File: src/rtl/tx_pts_pkg.sv
// Shared types and helpers for the USB transmit parallel-to-serial stuffer.
package tx_pts_pkg;

  localparam int ONES_W    = 3;
  localparam int MAX_WIDTH = 64;
  localparam int IDX_W     = $clog2(MAX_WIDTH);

  typedef enum logic {
    LINE_K = 1'b0,
    LINE_J = 1'b1
  } nrzi_line_t;

  // Words narrower than MAX_WIDTH are zero-extended by the caller.
  function automatic logic next_bit(input logic [MAX_WIDTH-1:0] sr,
                                    input logic [IDX_W-1:0]     msb_idx,
                                    input logic                 msb_first);
    return msb_first ? sr[msb_idx] : sr[0];
  endfunction

endpackage

File: src/rtl/tx_pts_stuffer_nrzi.sv
// NRZI line register for the transmit stuffer: toggles on every emitted 0.
module tx_nrzi_enc
  import tx_pts_pkg::*;
(
  input  logic clk,
  input  logic n_rst,
  input  logic bit_strobe,
  input  logic bit_in,
  output logic line_out
);

  nrzi_line_t line;

  always_ff @(posedge clk) begin
    if (n_rst) begin
      line <= LINE_J;
    end else if (bit_strobe && !bit_in) begin
      line <= (line == LINE_J) ? LINE_K : LINE_J;
    end
  end

  assign line_out = line;

endmodule

File: src/rtl/tx_pts_stuffer.sv
// Double-buffered parallel-to-serial shifter with USB bit stuffing.
// Optional NRZI line encoding is enabled by defining TX_PTS_NRZI_EN.
module tx_pts_stuffer
  import tx_pts_pkg::*;
#(
  parameter int   WIDTH     = 8,
  parameter int   MSB_FIRST = 0,
  parameter logic IDLE_BIT  = 1'b1,
  parameter int   STUFF_LEN = 6
) (
  input  logic             clk,
  input  logic             n_rst,
  input  logic             shift_enable,
  input  logic             data_valid,
  input  logic [WIDTH-1:0] data_in,
  output logic             data_ready,
  output logic             serial_out,
  output logic             stuff_active,
  output logic             word_done,
  output logic             busy
);

  localparam int                CNT_W     = $clog2(WIDTH);
  localparam logic [CNT_W-1:0]  LAST_CNT  = CNT_W'(WIDTH - 1);
  localparam logic [ONES_W-1:0] STUFF_CNT = ONES_W'(STUFF_LEN);

  logic [WIDTH-1:0]  sr;
  logic [WIDTH-1:0]  hold;
  logic [WIDTH-1:0]  sr_shifted;
  logic [CNT_W-1:0]  bit_cnt;
  logic [ONES_W-1:0] ones_cnt;
  logic              active;
  logic              hold_full;
  logic              out_q;
  logic              accept;
  logic              stuff_now;
  logic              last_emit;
  logic              data_bit;
  logic              emit_bit;

  assign data_ready = !hold_full;
  assign accept     = data_valid && !hold_full;
  assign stuff_now  = (ones_cnt == STUFF_CNT);
  assign busy       = active | stuff_now;
  assign data_bit   = next_bit(MAX_WIDTH'(sr), IDX_W'(WIDTH - 1), MSB_FIRST != 0);
  assign sr_shifted = (MSB_FIRST != 0) ? {sr[WIDTH-2:0], 1'b0} : {1'b0, sr[WIDTH-1:1]};
  assign last_emit  = shift_enable && !stuff_now && active && (bit_cnt == LAST_CNT);
  assign emit_bit   = stuff_now ? 1'b0 : (active ? data_bit : IDLE_BIT);

  always_ff @(posedge clk) begin
    if (n_rst) begin
      sr           <= '0;
      hold         <= '0;
      bit_cnt      <= '0;
      ones_cnt     <= '0;
      active       <= 1'b0;
      hold_full    <= 1'b0;
      out_q        <= IDLE_BIT;
      stuff_active <= 1'b0;
      word_done    <= 1'b0;
    end else begin
      stuff_active <= 1'b0;
      word_done    <= 1'b0;
      if (shift_enable) begin
        out_q <= emit_bit;
        if (stuff_now) begin
          ones_cnt     <= '0;
          stuff_active <= 1'b1;
        end else if (active) begin
          sr       <= sr_shifted;
          bit_cnt  <= bit_cnt + 1'b1;
          ones_cnt <= data_bit ? ones_cnt + 1'b1 : '0;
          if (bit_cnt == LAST_CNT) begin
            word_done <= 1'b1;
            if (hold_full) begin
              sr        <= hold;
              bit_cnt   <= '0;
              hold_full <= 1'b0;
            end else if (!accept) begin
              active <= 1'b0;
            end
          end
        end else begin
          ones_cnt <= '0;
        end
      end
      // A word arriving as the last bit leaves goes straight into sr (zero gap).
      if (accept) begin
        if (!active || last_emit) begin
          sr      <= data_in;
          bit_cnt <= '0;
          active  <= 1'b1;
        end else begin
          hold      <= data_in;
          hold_full <= 1'b1;
        end
      end
    end
  end

`ifdef TX_PTS_NRZI_EN
  logic line_bit;

  tx_nrzi_enc u_nrzi (
    .clk        (clk),
    .n_rst      (n_rst),
    .bit_strobe (shift_enable && (stuff_now || active)),
    .bit_in     (emit_bit),
    .line_out   (line_bit)
  );

  assign serial_out = line_bit;
`else
  assign serial_out = out_q;
`endif

endmodule

File: config.mk
export PLATFORM = ihp-sg13g2
export DESIGN_NAME = tx_pts_stuffer
export DESIGN_NICKNAME = d
export VERILOG_FILES = /design/src/rtl/tx_pts_pkg.sv /design/src/rtl/tx_pts_stuffer_nrzi.sv /design/src/rtl/tx_pts_stuffer.sv
export SDC_FILE = /design/constraint.sdc
export NUM_CORES = 1
export LEC_CHECK = 0
export ABC_AREA = 1
export ABC_CLOCK_PERIOD_IN_PS = 1210
export BUFFER_PORTS_ARGS = -buffer_cell sg13g2_buf_4
export CORE_ASPECT_RATIO = 0.9
export CORE_MARGIN = 35
export CORE_UTILIZATION = 58
export CTS_CLUSTER_SIZE = 6
export DETAILED_ROUTE_END_ITERATION = 8
export HOLD_SLACK_MARGIN = 0.06
export PLACE_DENSITY = 0.81
export SLEW_MARGIN = 10
export SYNTH_ARGS = -nofsm -noshare
export SYNTH_HDL_FRONTEND = slang
export SYNTH_SLANG_ARGS = --single-unit
File: constraint.sdc
create_clock -name clk -period 1.21 [get_ports clk]
set_input_delay 0.242 -clock clk [delete_from_list [all_inputs] [get_ports clk]]
set_output_delay 0.242 -clock clk [all_outputs]
set_load 0.005 [all_outputs]
==> results of run 1 <==
[worst max-delay path, stage by stage, from the launching register on]
cell and delay [ns]:
dfrbpq_1 0.21, inv_2 0.06, nand3_1 0.14, nand3_1 0.11
nand3_1 0.14, buf_1 0.17, o21ai_1 0.12, a21oi_1 0.06
[timing repair]
action | 4_1_cts | 5_1_grt
pin swaps | 1 | 2
endpoints found under the setup margin | 4 | 12
cloned | 0 | 0
setup buffers | 1 | 4
gates resized for setup | 0 | 5
[registers in the layout, summed over array words and instances (netlist names)]
name and count:
sr 8, ones_cnt 3, serial_out 1, word_done 1, hold_full 1, hold 8, bit_cnt 3, stuff_active 1
active 1
[cell usage in the layout (no fill, tap or decap)]
cell	Yosys	routed
nand2_2	4	4
nor3_1	3	3
nand2b_1	7	7
inv_2	1	1
o21ai_1	11	11
inv_1	25	26
nor2_1	5	5
buf_1	5	16
a21oi_1	22	22
dfrbpq_1	27	26
nand4_1	1	1
nand3_1	37	37
buf_2	3	5
buf_4	0	22
dfrbpq_2	0	1
nor4_1	1	1
xor2_1	1	1
a22oi_1	1	1
nor2b_2	1	1
xnor2_1	1	1
nand2_1	28	28
tiehi	1	27
[synth_stat cells, types with 3 or more instances]
cell type  number  area (um^2)
nor3_1          3         27.2
nand2b_1        7         63.5
nand2_1        28          203
nand2_2         4         43.5
a21oi_1        22          200
o21ai_1        11         99.8
buf_1           5         36.3
inv_1          25          136
dfrbpq_1       27         1320
buf_2           3         27.2
nor2_1          5         36.3
nand3_1        37          336
[cell type report]
| cell class | count | area (um^2) |
|---|---|---|
| Clock inverter | 1 | 5.44 |
| Clock buffer | 5 | 72.6 |
| Multi-Input combinational cell | 123 | 1080 |
| Inverter | 26 | 143 |
| Sequential cell | 27 | 1320 |
| Tie cell | 27 | 196 |
| Fill cell | 203 | 1060 |
| Timing Repair Buffer | 38 | 408 |
[final timing paths]
kind	from	to	slack, ns
worst max-delay path	ones_cnt[0]$_SDFFE_PP0P_	hold[3]$_SDFFE_PP0P_	0.09
worst min-delay path	n_rst	stuff_active$_SDFF_PP0_	0.18
worst max register to register	ones_cnt[0]$_SDFFE_PP0P_	hold[3]$_SDFFE_PP0P_	0.09
worst min register to register	hold[5]$_SDFFE_PP0P_	hold[5]$_SDFFE_PP0P_	0.30
[where the power goes]
| part | total [mW] | internal [mW] | switching [mW] |
|---|---|---|---|
| registers | 1.28 | 1.26 | 0.0158 |
| clock network | 0.341 | 0.155 | 0.185 |
| logic | 0.188 | 0.0775 | 0.110 |
| total | 1.81 | 1.50 | 0.312 |
[kinds of logic (layout without fill, tap and decap cells)]
kind of cell	count (synthesis)	count (layout)	share of synthesized area, %
AO/OA/AOI/OAI	34	34	11.7
AND/OR/NAND/NOR	87	87	28.1
flip-flops	27	27	50.0
buffers and inverters	35	70	8.72
XOR/XNOR	2	2	1.10
other	1	27	0.275
[through the flow]
stage	setup TNS (ns)	hold slack (ns)	power, mW
2_1_floorplan	0	0.266	1.41
3_3_place_gp	0	0.281	1.47
3_5_place_dp	-0.0421	0.287	1.48
4_1_cts	0	0.177	1.81
5_1_grt	0	0.175	1.87
6_report	0	0.184	1.81
[routing by layer]
metal   up-vias  track usage [%]  part of all wire [%]
Metal1      734                -                     -
Metal2      567             9.81                    55
Metal3       58             5.74                    40
Metal4        0                0                   5.0
Metal5        -                0                     0
==> load_flow_metrics.sql, run 1 <==
INSERT INTO impl_metrics (metric_group, metric, value, unit) VALUES
('floorplanning', 'pin_count', '17', ''),
('timing', 'slew_hr', '92.7', '%'),
('routing', 'number_of_drc_markers_after_the_initial_detailed_route_iteration', '56', ''),
('timing', 'final_hold_viol_count', '0', ''),
('critical_path', 'crit_arrival', '1.20', 'ns'),
('routing', 'via_per_inst', '5.50', ''),
('place', 'sum_of_net_half_perimeters_after_detailed_placement', '4040', 'um'),
('routing', 'detail_route.first_pass.iterations', '4', ''),
('timing', 'slew_viol_final', '0', ''),
('routing', 'num_vias', '1359', ''),
('floorplanning', 'tap-cell-count', '0', ''),
('floorplanning', 'die_area', '18900', 'um^2'),
('clock_network', 'clockRootBuffer', 'buf_4', ''),
('logic_synthesis', 'synthesis.area', '2640', 'um^2'),
('place', 'dp_slack', '-0.0179', 'ns'),
('routing', 'dr_wl_metal3', '2000', 'um'),
('timing', 'post-route-worst-setup-slack', '0.0933', 'ns'),
('timing', 'rsz0062_at_grt', 'false', ''),
('worst_hold_path', 'worst_hold_path.num_cells', '2', ''),
('critical_path', 'crit_path_kind', 'flop to flop', ''),
('clock_network', 'cts.htree.levels', '2', ''),
('clock_network', 'clk-insertion-delay-late', '0.20', 'ns'),
('power_and_ir_drop', 'power.static_leakage', '81.2', 'nW'),
('floorplanning', 'initial_core_util', '61.5', '%'),
('place', 'post-place-cells', '236', ''),
('clock_network', 'cts.path.max_buffers', '2', ''),
('logic_synthesis', 'ys.warnings.count', '1', ''),
('clock_network', 'cts_tree', 'done', ''),
('timing', 'fin_worst_skew', '0.00592', 'ns'),
('run_status', 'outcome', 'finished, final reports clean', ''),
('floorplanning', 'die_w', '141', 'um'),
('clock_network', 'clock_sink_count', '27', ''),
('critical_path', 'worstSetupEndpointType', 'flop', ''),
('final_layout', 'layoutNonFillerInstCount', '247', ''),
('place', 'post_dp_cell_area', '3110', 'um^2'),
('timing', 'drv_fanout', '0', ''),
('logic_synthesis', 'portion_of_the_post_synthesis_area_used_by_sequential_elements', '50.0', '%'),
('final_layout', 'flow.area_growth_from_synthesis', '22.3', '%'),
('timing', 'max_slew.worst_pin.slew', '0.183', 'ns'),
('final_layout', 'design_area', '3230', 'um^2'),
('final_layout', 'post_route_cells_drive_above_1_share', '13.8', '%'),
('routing', 'drt.antenna.violating_nets', '0', ''),
('final_layout', 'diodes', '0', ''),
('timing', 'setup_viol', '0', ''),
('global_routing', 'grt_max_degree', '9', ''),
('clock_network', 'cts_hold_buf', '0', ''),
('routing', 'wl_metal2', '2750', 'um'),
('critical_path', 'worst-endpoint-required', '1.29', 'ns'),
('clock_network', 'clk_pin_slew_worst_paths', '0.05', 'ns'),
('global_routing', 'groute.usage.overall', '3.78', '%'),
('floorplanning', 'design.core.area', '4300', 'um^2'),
('flow_run', 'max_cap_violations', '0', ''),
('final_layout', 'fin_nets', '260', ''),
('power_and_ir_drop', 'worst_ir_drop_vdd', '3470', 'uV'),
('clock_network', 'tritoncts.num_buffers', '5', ''),
('logic_synthesis', 'synth.ff_latch_count', '27', ''),
('global_routing', 'grt_remaining_overflow', '0', ''),
('timing', 'fin_crit_sh', '92.3', '%'),
('floorplanning', 'rows', '16', ''),
('critical_path', 'cp-start-kind', 'flop', ''),
('place', 'numPortBuffers', '16', ''),
('timing', 'max_freq', '896', 'MHz'),
('power_and_ir_drop', 'pwr_density_cell', '559', 'nW/um^2'),
('routing', 'metal4RoutedLength', '251', 'um'),
('logic_synthesis', 'synth_ff_type', 'dfrbpq_1', ''),
('logic_synthesis', 'syn_area_per_cell', '14.2', 'um^2'),
('global_routing', 'antenna_violations_before_repair', '0', ''),
('logic_synthesis', 'post_synth_inst_count', '186', ''),
('global_routing', 'grt_pass1_vias', '1340', ''),
('routing', 'wirelength', '5000', 'um'),
('worst_hold_path', 'holdCritPathClass', 'input port to flop', ''),
('routing', 'avgRoutedWirePerCell', '20.2', 'um'),
('routing', 'drc', '0', ''),
('global_routing', 'wire_length_of_the_first_global_routing_pass', '8130', 'um'),
('critical_path', 'critical_path_peak_fanout', '8', ''),
('critical_path', 'rr_worst_depth', '7', ''),
('final_layout', 'final_core_util', '75.3', '%'),
('logic_synthesis', 'ys_types', '21', ''),
('timing', 'fin_crit', '1.12', 'ns'),
('place', 'globalplace.congestion', '0.474', ''),
('floorplanning', 'floorplan.die.height', '134', 'um');
Power figures use the tool's default switching activity.
==> inputs of run 2 (changes only) <==
--- a/config.mk
+++ b/config.mk
@@ -6,7 +6,7 @@
 export NUM_CORES = 1
 export LEC_CHECK = 0
 export ABC_AREA = 1
-export ABC_CLOCK_PERIOD_IN_PS = 1210
+export ABC_CLOCK_PERIOD_IN_PS = 1200
 export BUFFER_PORTS_ARGS = -buffer_cell sg13g2_buf_4
 export CORE_ASPECT_RATIO = 0.9
 export CORE_MARGIN = 35
==> constraint.sdc (replaced) <==
create_clock -name clk -period 1.2 [get_ports clk]
set_input_delay 0.24 -clock clk [delete_from_list [all_inputs] [get_ports clk]]
set_output_delay 0.24 -clock clk [all_outputs]
set_load 0.005 [all_outputs]
==> run 2 against run 1 <==
Combinational power rose by 3%. Setup slack got worse by 0.048 ns. Final area rose by 1.2%. Cell count rose by 0.81%. Fmax fell by 3.3%. Non-clock buffer count rose by 2. Total power rose by 0.90%. Sequential share of layout area fell by 0.37 points. Count of clock-buffer cells in the layout did not move. Largest cell class unchanged. Largest power group unchanged. Critical path depth rose by 3. Register-to-register slack got worse by 0.05 ns.
==> load_flow_metrics.sql, run 2 (synthesis gave the netlist of run 1 again) <==
INSERT INTO impl_metrics (metric_group, metric, value, unit) VALUES
('clock_network', 'clockRootBuffer', 'buf_4', ''),
('timing', 'fin_worst_skew', '0.00659', 'ns'),
('power_and_ir_drop', 'worst_ir_drop_vdd', '5140', 'uV'),
('clock_network', 'tritoncts.num_buffers', '5', ''),
('critical_path', 'worst_r2r_startpoint', 'bit_cnt[0]$_SDFF_PP0_', ''),
('critical_path', 'cp_top_family', 'simple AND/OR/NAND/NOR gates', ''),
('critical_path', 'critical_path_peak_fanout', '4', ''),
('place', 'globalplace.congestion', '0.474', ''),
('final_layout', 'post_route_cells_drive_above_1_share', '15.3', '%'),
('timing', 'max_slew.worst_pin.slew', '0.191', 'ns'),
('final_layout', 'layout_commonest_cell', 'nand3_1', ''),
('power_and_ir_drop', 'power.static_leakage', '78.8', 'nW'),
('critical_path', 'startpoint_of_the_most_critical_setup_path', 'bit_cnt[0]$_SDFF_PP0_', ''),
('global_routing', 'antenna_violations_before_repair', '0', ''),
('clock_network', 'cts_tree', 'done', ''),
('routing', 'detail_route.first_pass.iterations', '4', ''),
('clock_network', 'clk_pin_slew_worst_paths', '0.05', 'ns'),
('global_routing', 'groute.usage.overall', '3.89', '%'),
('run_status', 'outcome', 'finished, final reports clean', ''),
('timing', 'finalSetupTns', '0', 'ns'),
('final_layout', 'area_taken_by_multi_input_logic_gates', '1090', 'um^2'),
('timing', 'setup_viol', '0', ''),
('routing', 'avgRoutedWirePerCell', '21.2', 'um'),
('timing', 'final_hold_viol_count', '0', ''),
('routing', 'drt.antenna.violating_nets', '0', ''),
('critical_path', 'crit_slowest_cell', 'dfrbpq_2', ''),
('critical_path', 'timing.critical_path.cells', 'nand2_2, nor2b_2, nand3_1, buf_4, nand2_2, nand2_2, buf_1, nand2_1, nand2_1, a21oi_1', ''),
('floorplanning', 'die_w', '141', 'um'),
('timing', 'fin_crit_sh', '96.3', '%'),
('flow_run', 'max_cap_violations', '0', ''),
('power_and_ir_drop', 'report.power.total', '1.82', 'mW'),
('place', 'numPortBuffers', '16', ''),
('timing', 'slew_viol_final', '0', ''),
('worst_hold_path', 'hp-start', 'n_rst', ''),
('critical_path', 'crit_path_kind', 'flop to flop', ''),
('floorplanning', 'pin_count', '17', ''),
('timing', 'max_freq', '866', 'MHz'),
('global_routing', 'grt_remaining_overflow', '0', ''),
('critical_path', 'crit_arrival', '1.22', 'ns'),
('critical_path', 'cp-start-kind', 'flop', ''),
('timing', 'drv_fanout', '0', ''),
('place', 'sum_of_net_half_perimeters_after_detailed_placement', '4020', 'um'),
('critical_path', 'critPathMaxStageDelay', '0.21', 'ns'),
('final_layout', 'flow.area_growth_from_synthesis', '23.7', '%'),
('critical_path', 'cp_common_cell', 'nand2_2', ''),
('floorplanning', 'floorplan.die.height', '134', 'um'),
('floorplanning', 'tap-cell-count', '0', ''),
('floorplanning', 'die_area', '18900', 'um^2'),
('final_layout', 'nFillCells', '202', ''),
('clock_network', 'cts.path.max_buffers', '2', ''),
('place', 'dp_slack', '-0.0263', 'ns'),
('clock_network', 'clk-insertion-delay-late', '0.20', 'ns'),
('global_routing', 'grt_pass1_vias', '1346', ''),
('critical_path', 'path_buf_inv', '2', ''),
('floorplanning', 'design.core.area', '4300', 'um^2'),
('final_layout', 'mostFrequentLayoutCells', 'nand3_1, nand2_1, tiehi, inv_1', ''),
('final_layout', 'biggestRegsByFlops', 'hold x8, sr x8', ''),
('global_routing', 'wire_length_of_the_first_global_routing_pass', '8510', 'um'),
('routing', 'wirelength', '5280', 'um'),
('power_and_ir_drop', 'pwr_density_cell', '558', 'nW/um^2'),
('clock_network', 'cts_hold_buf', '0', ''),
('clock_network', 'cts.htree.levels', '2', ''),
('final_layout', 'diodes', '0', ''),
('routing', 'drc', '0', ''),
('routing', 'num_vias', '1434', ''),
('final_layout', 'fin_nets', '262', ''),
('critical_path', 'worstSetupEndpointType', 'flop', ''),
('timing', 'fin_crit', '1.16', 'ns'),
('worst_hold_path', 'holdCritPathClass', 'input port to flop', ''),
('place', 'post_dp_cell_area', '3120', 'um^2'),
('clock_network', 'clock_sink_count', '27', ''),
('routing', 'number_of_drc_markers_after_the_initial_detailed_route_iteration', '127', ''),
('routing', 'via_per_inst', '5.76', ''),
('floorplanning', 'rows', '16', ''),
('global_routing', 'grt_max_degree', '9', ''),
('floorplanning', 'initial_core_util', '61.5', '%'),
('final_layout', 'seq_area', '1330', 'um^2'),
('final_layout', 'design_area', '3270', 'um^2'),
('timing', 'post-route-worst-setup-slack', '0.0449', 'ns'),
('timing', 'slew_hr', '92.4', '%'),
('critical_path', 'worst-endpoint-required', '1.27', 'ns');
## run 2: final timing paths
| check | to | slack [ns] | depth (start not counted) |
|---|---|---|---|
| worst min register to register | hold[2]$_SDFFE_PP0P_ | 0.30 | 2 |
| worst max-delay path | sr[3]$_SDFF_PP0_ | 0.04 | 10 |
| worst max register to register | sr[3]$_SDFF_PP0_ | 0.04 | 10 |
| worst min-delay path | stuff_active$_SDFF_PP0_ | 0.19 | 2 |
## run 2: per-stage QoR
stage	utilization (%)	std cells	hold slack [ns]
4_1_cts	75.1	246	0.187
3_5_place_dp	72.6	236	0.292
5_1_grt	76.1	249	0.190
3_3_place_gp	72.6	236	0.282
6_report	76.1	249	0.193
2_1_floorplan	-	212	0.266
## run 2: where the power goes
group	internal [mW]	switching [mW]
Combinational	0.0795	0.115
Sequential	1.27	0.0167
Clock	0.157	0.182
Total	1.51	0.314
## run 2: worst reg2reg max path, stage by stage (launching register included)
cell and delay (ns):
dfrbpq_2 0.21, nand2_2 0.07, nor2b_2 0.11, nand3_1 0.12, buf_4 0.11, nand2_2 0.04, nand2_2 0.09, buf_1 0.11
nand2_1 0.04, nand2_1 0.06, a21oi_1 0.08
## run 2: metal layers
| layer | GRT usage [%] | routed length [um] | vias up |
|---|---|---|---|
| Metal1 | - | - | 730 |
| Metal2 | 10.3 | 2860 | 627 |
| Metal3 | 5.72 | 2030 | 74 |
| Metal4 | 0.0714 | 361 | 3 |
| Metal5 | 0 | 25 | - |
## run 2: cell type report
class	count	share of cell area (%)
Timing Repair Buffer	40	13.3
Inverter	26	4.38
Clock buffer	5	2.22
Multi-Input combinational cell	123	33.4
Clock inverter	1	0.166
Sequential cell	27	40.6
Tie cell	27	5.99
## run 2: what timing repair did
action / 4_1_cts / 5_1_grt
setup buffers: 4 / 4
resized for setup: 1 / 6
cloned: 0 / 0
setup endpoints to repair: 11 / 21
pin swaps: 1 / 2
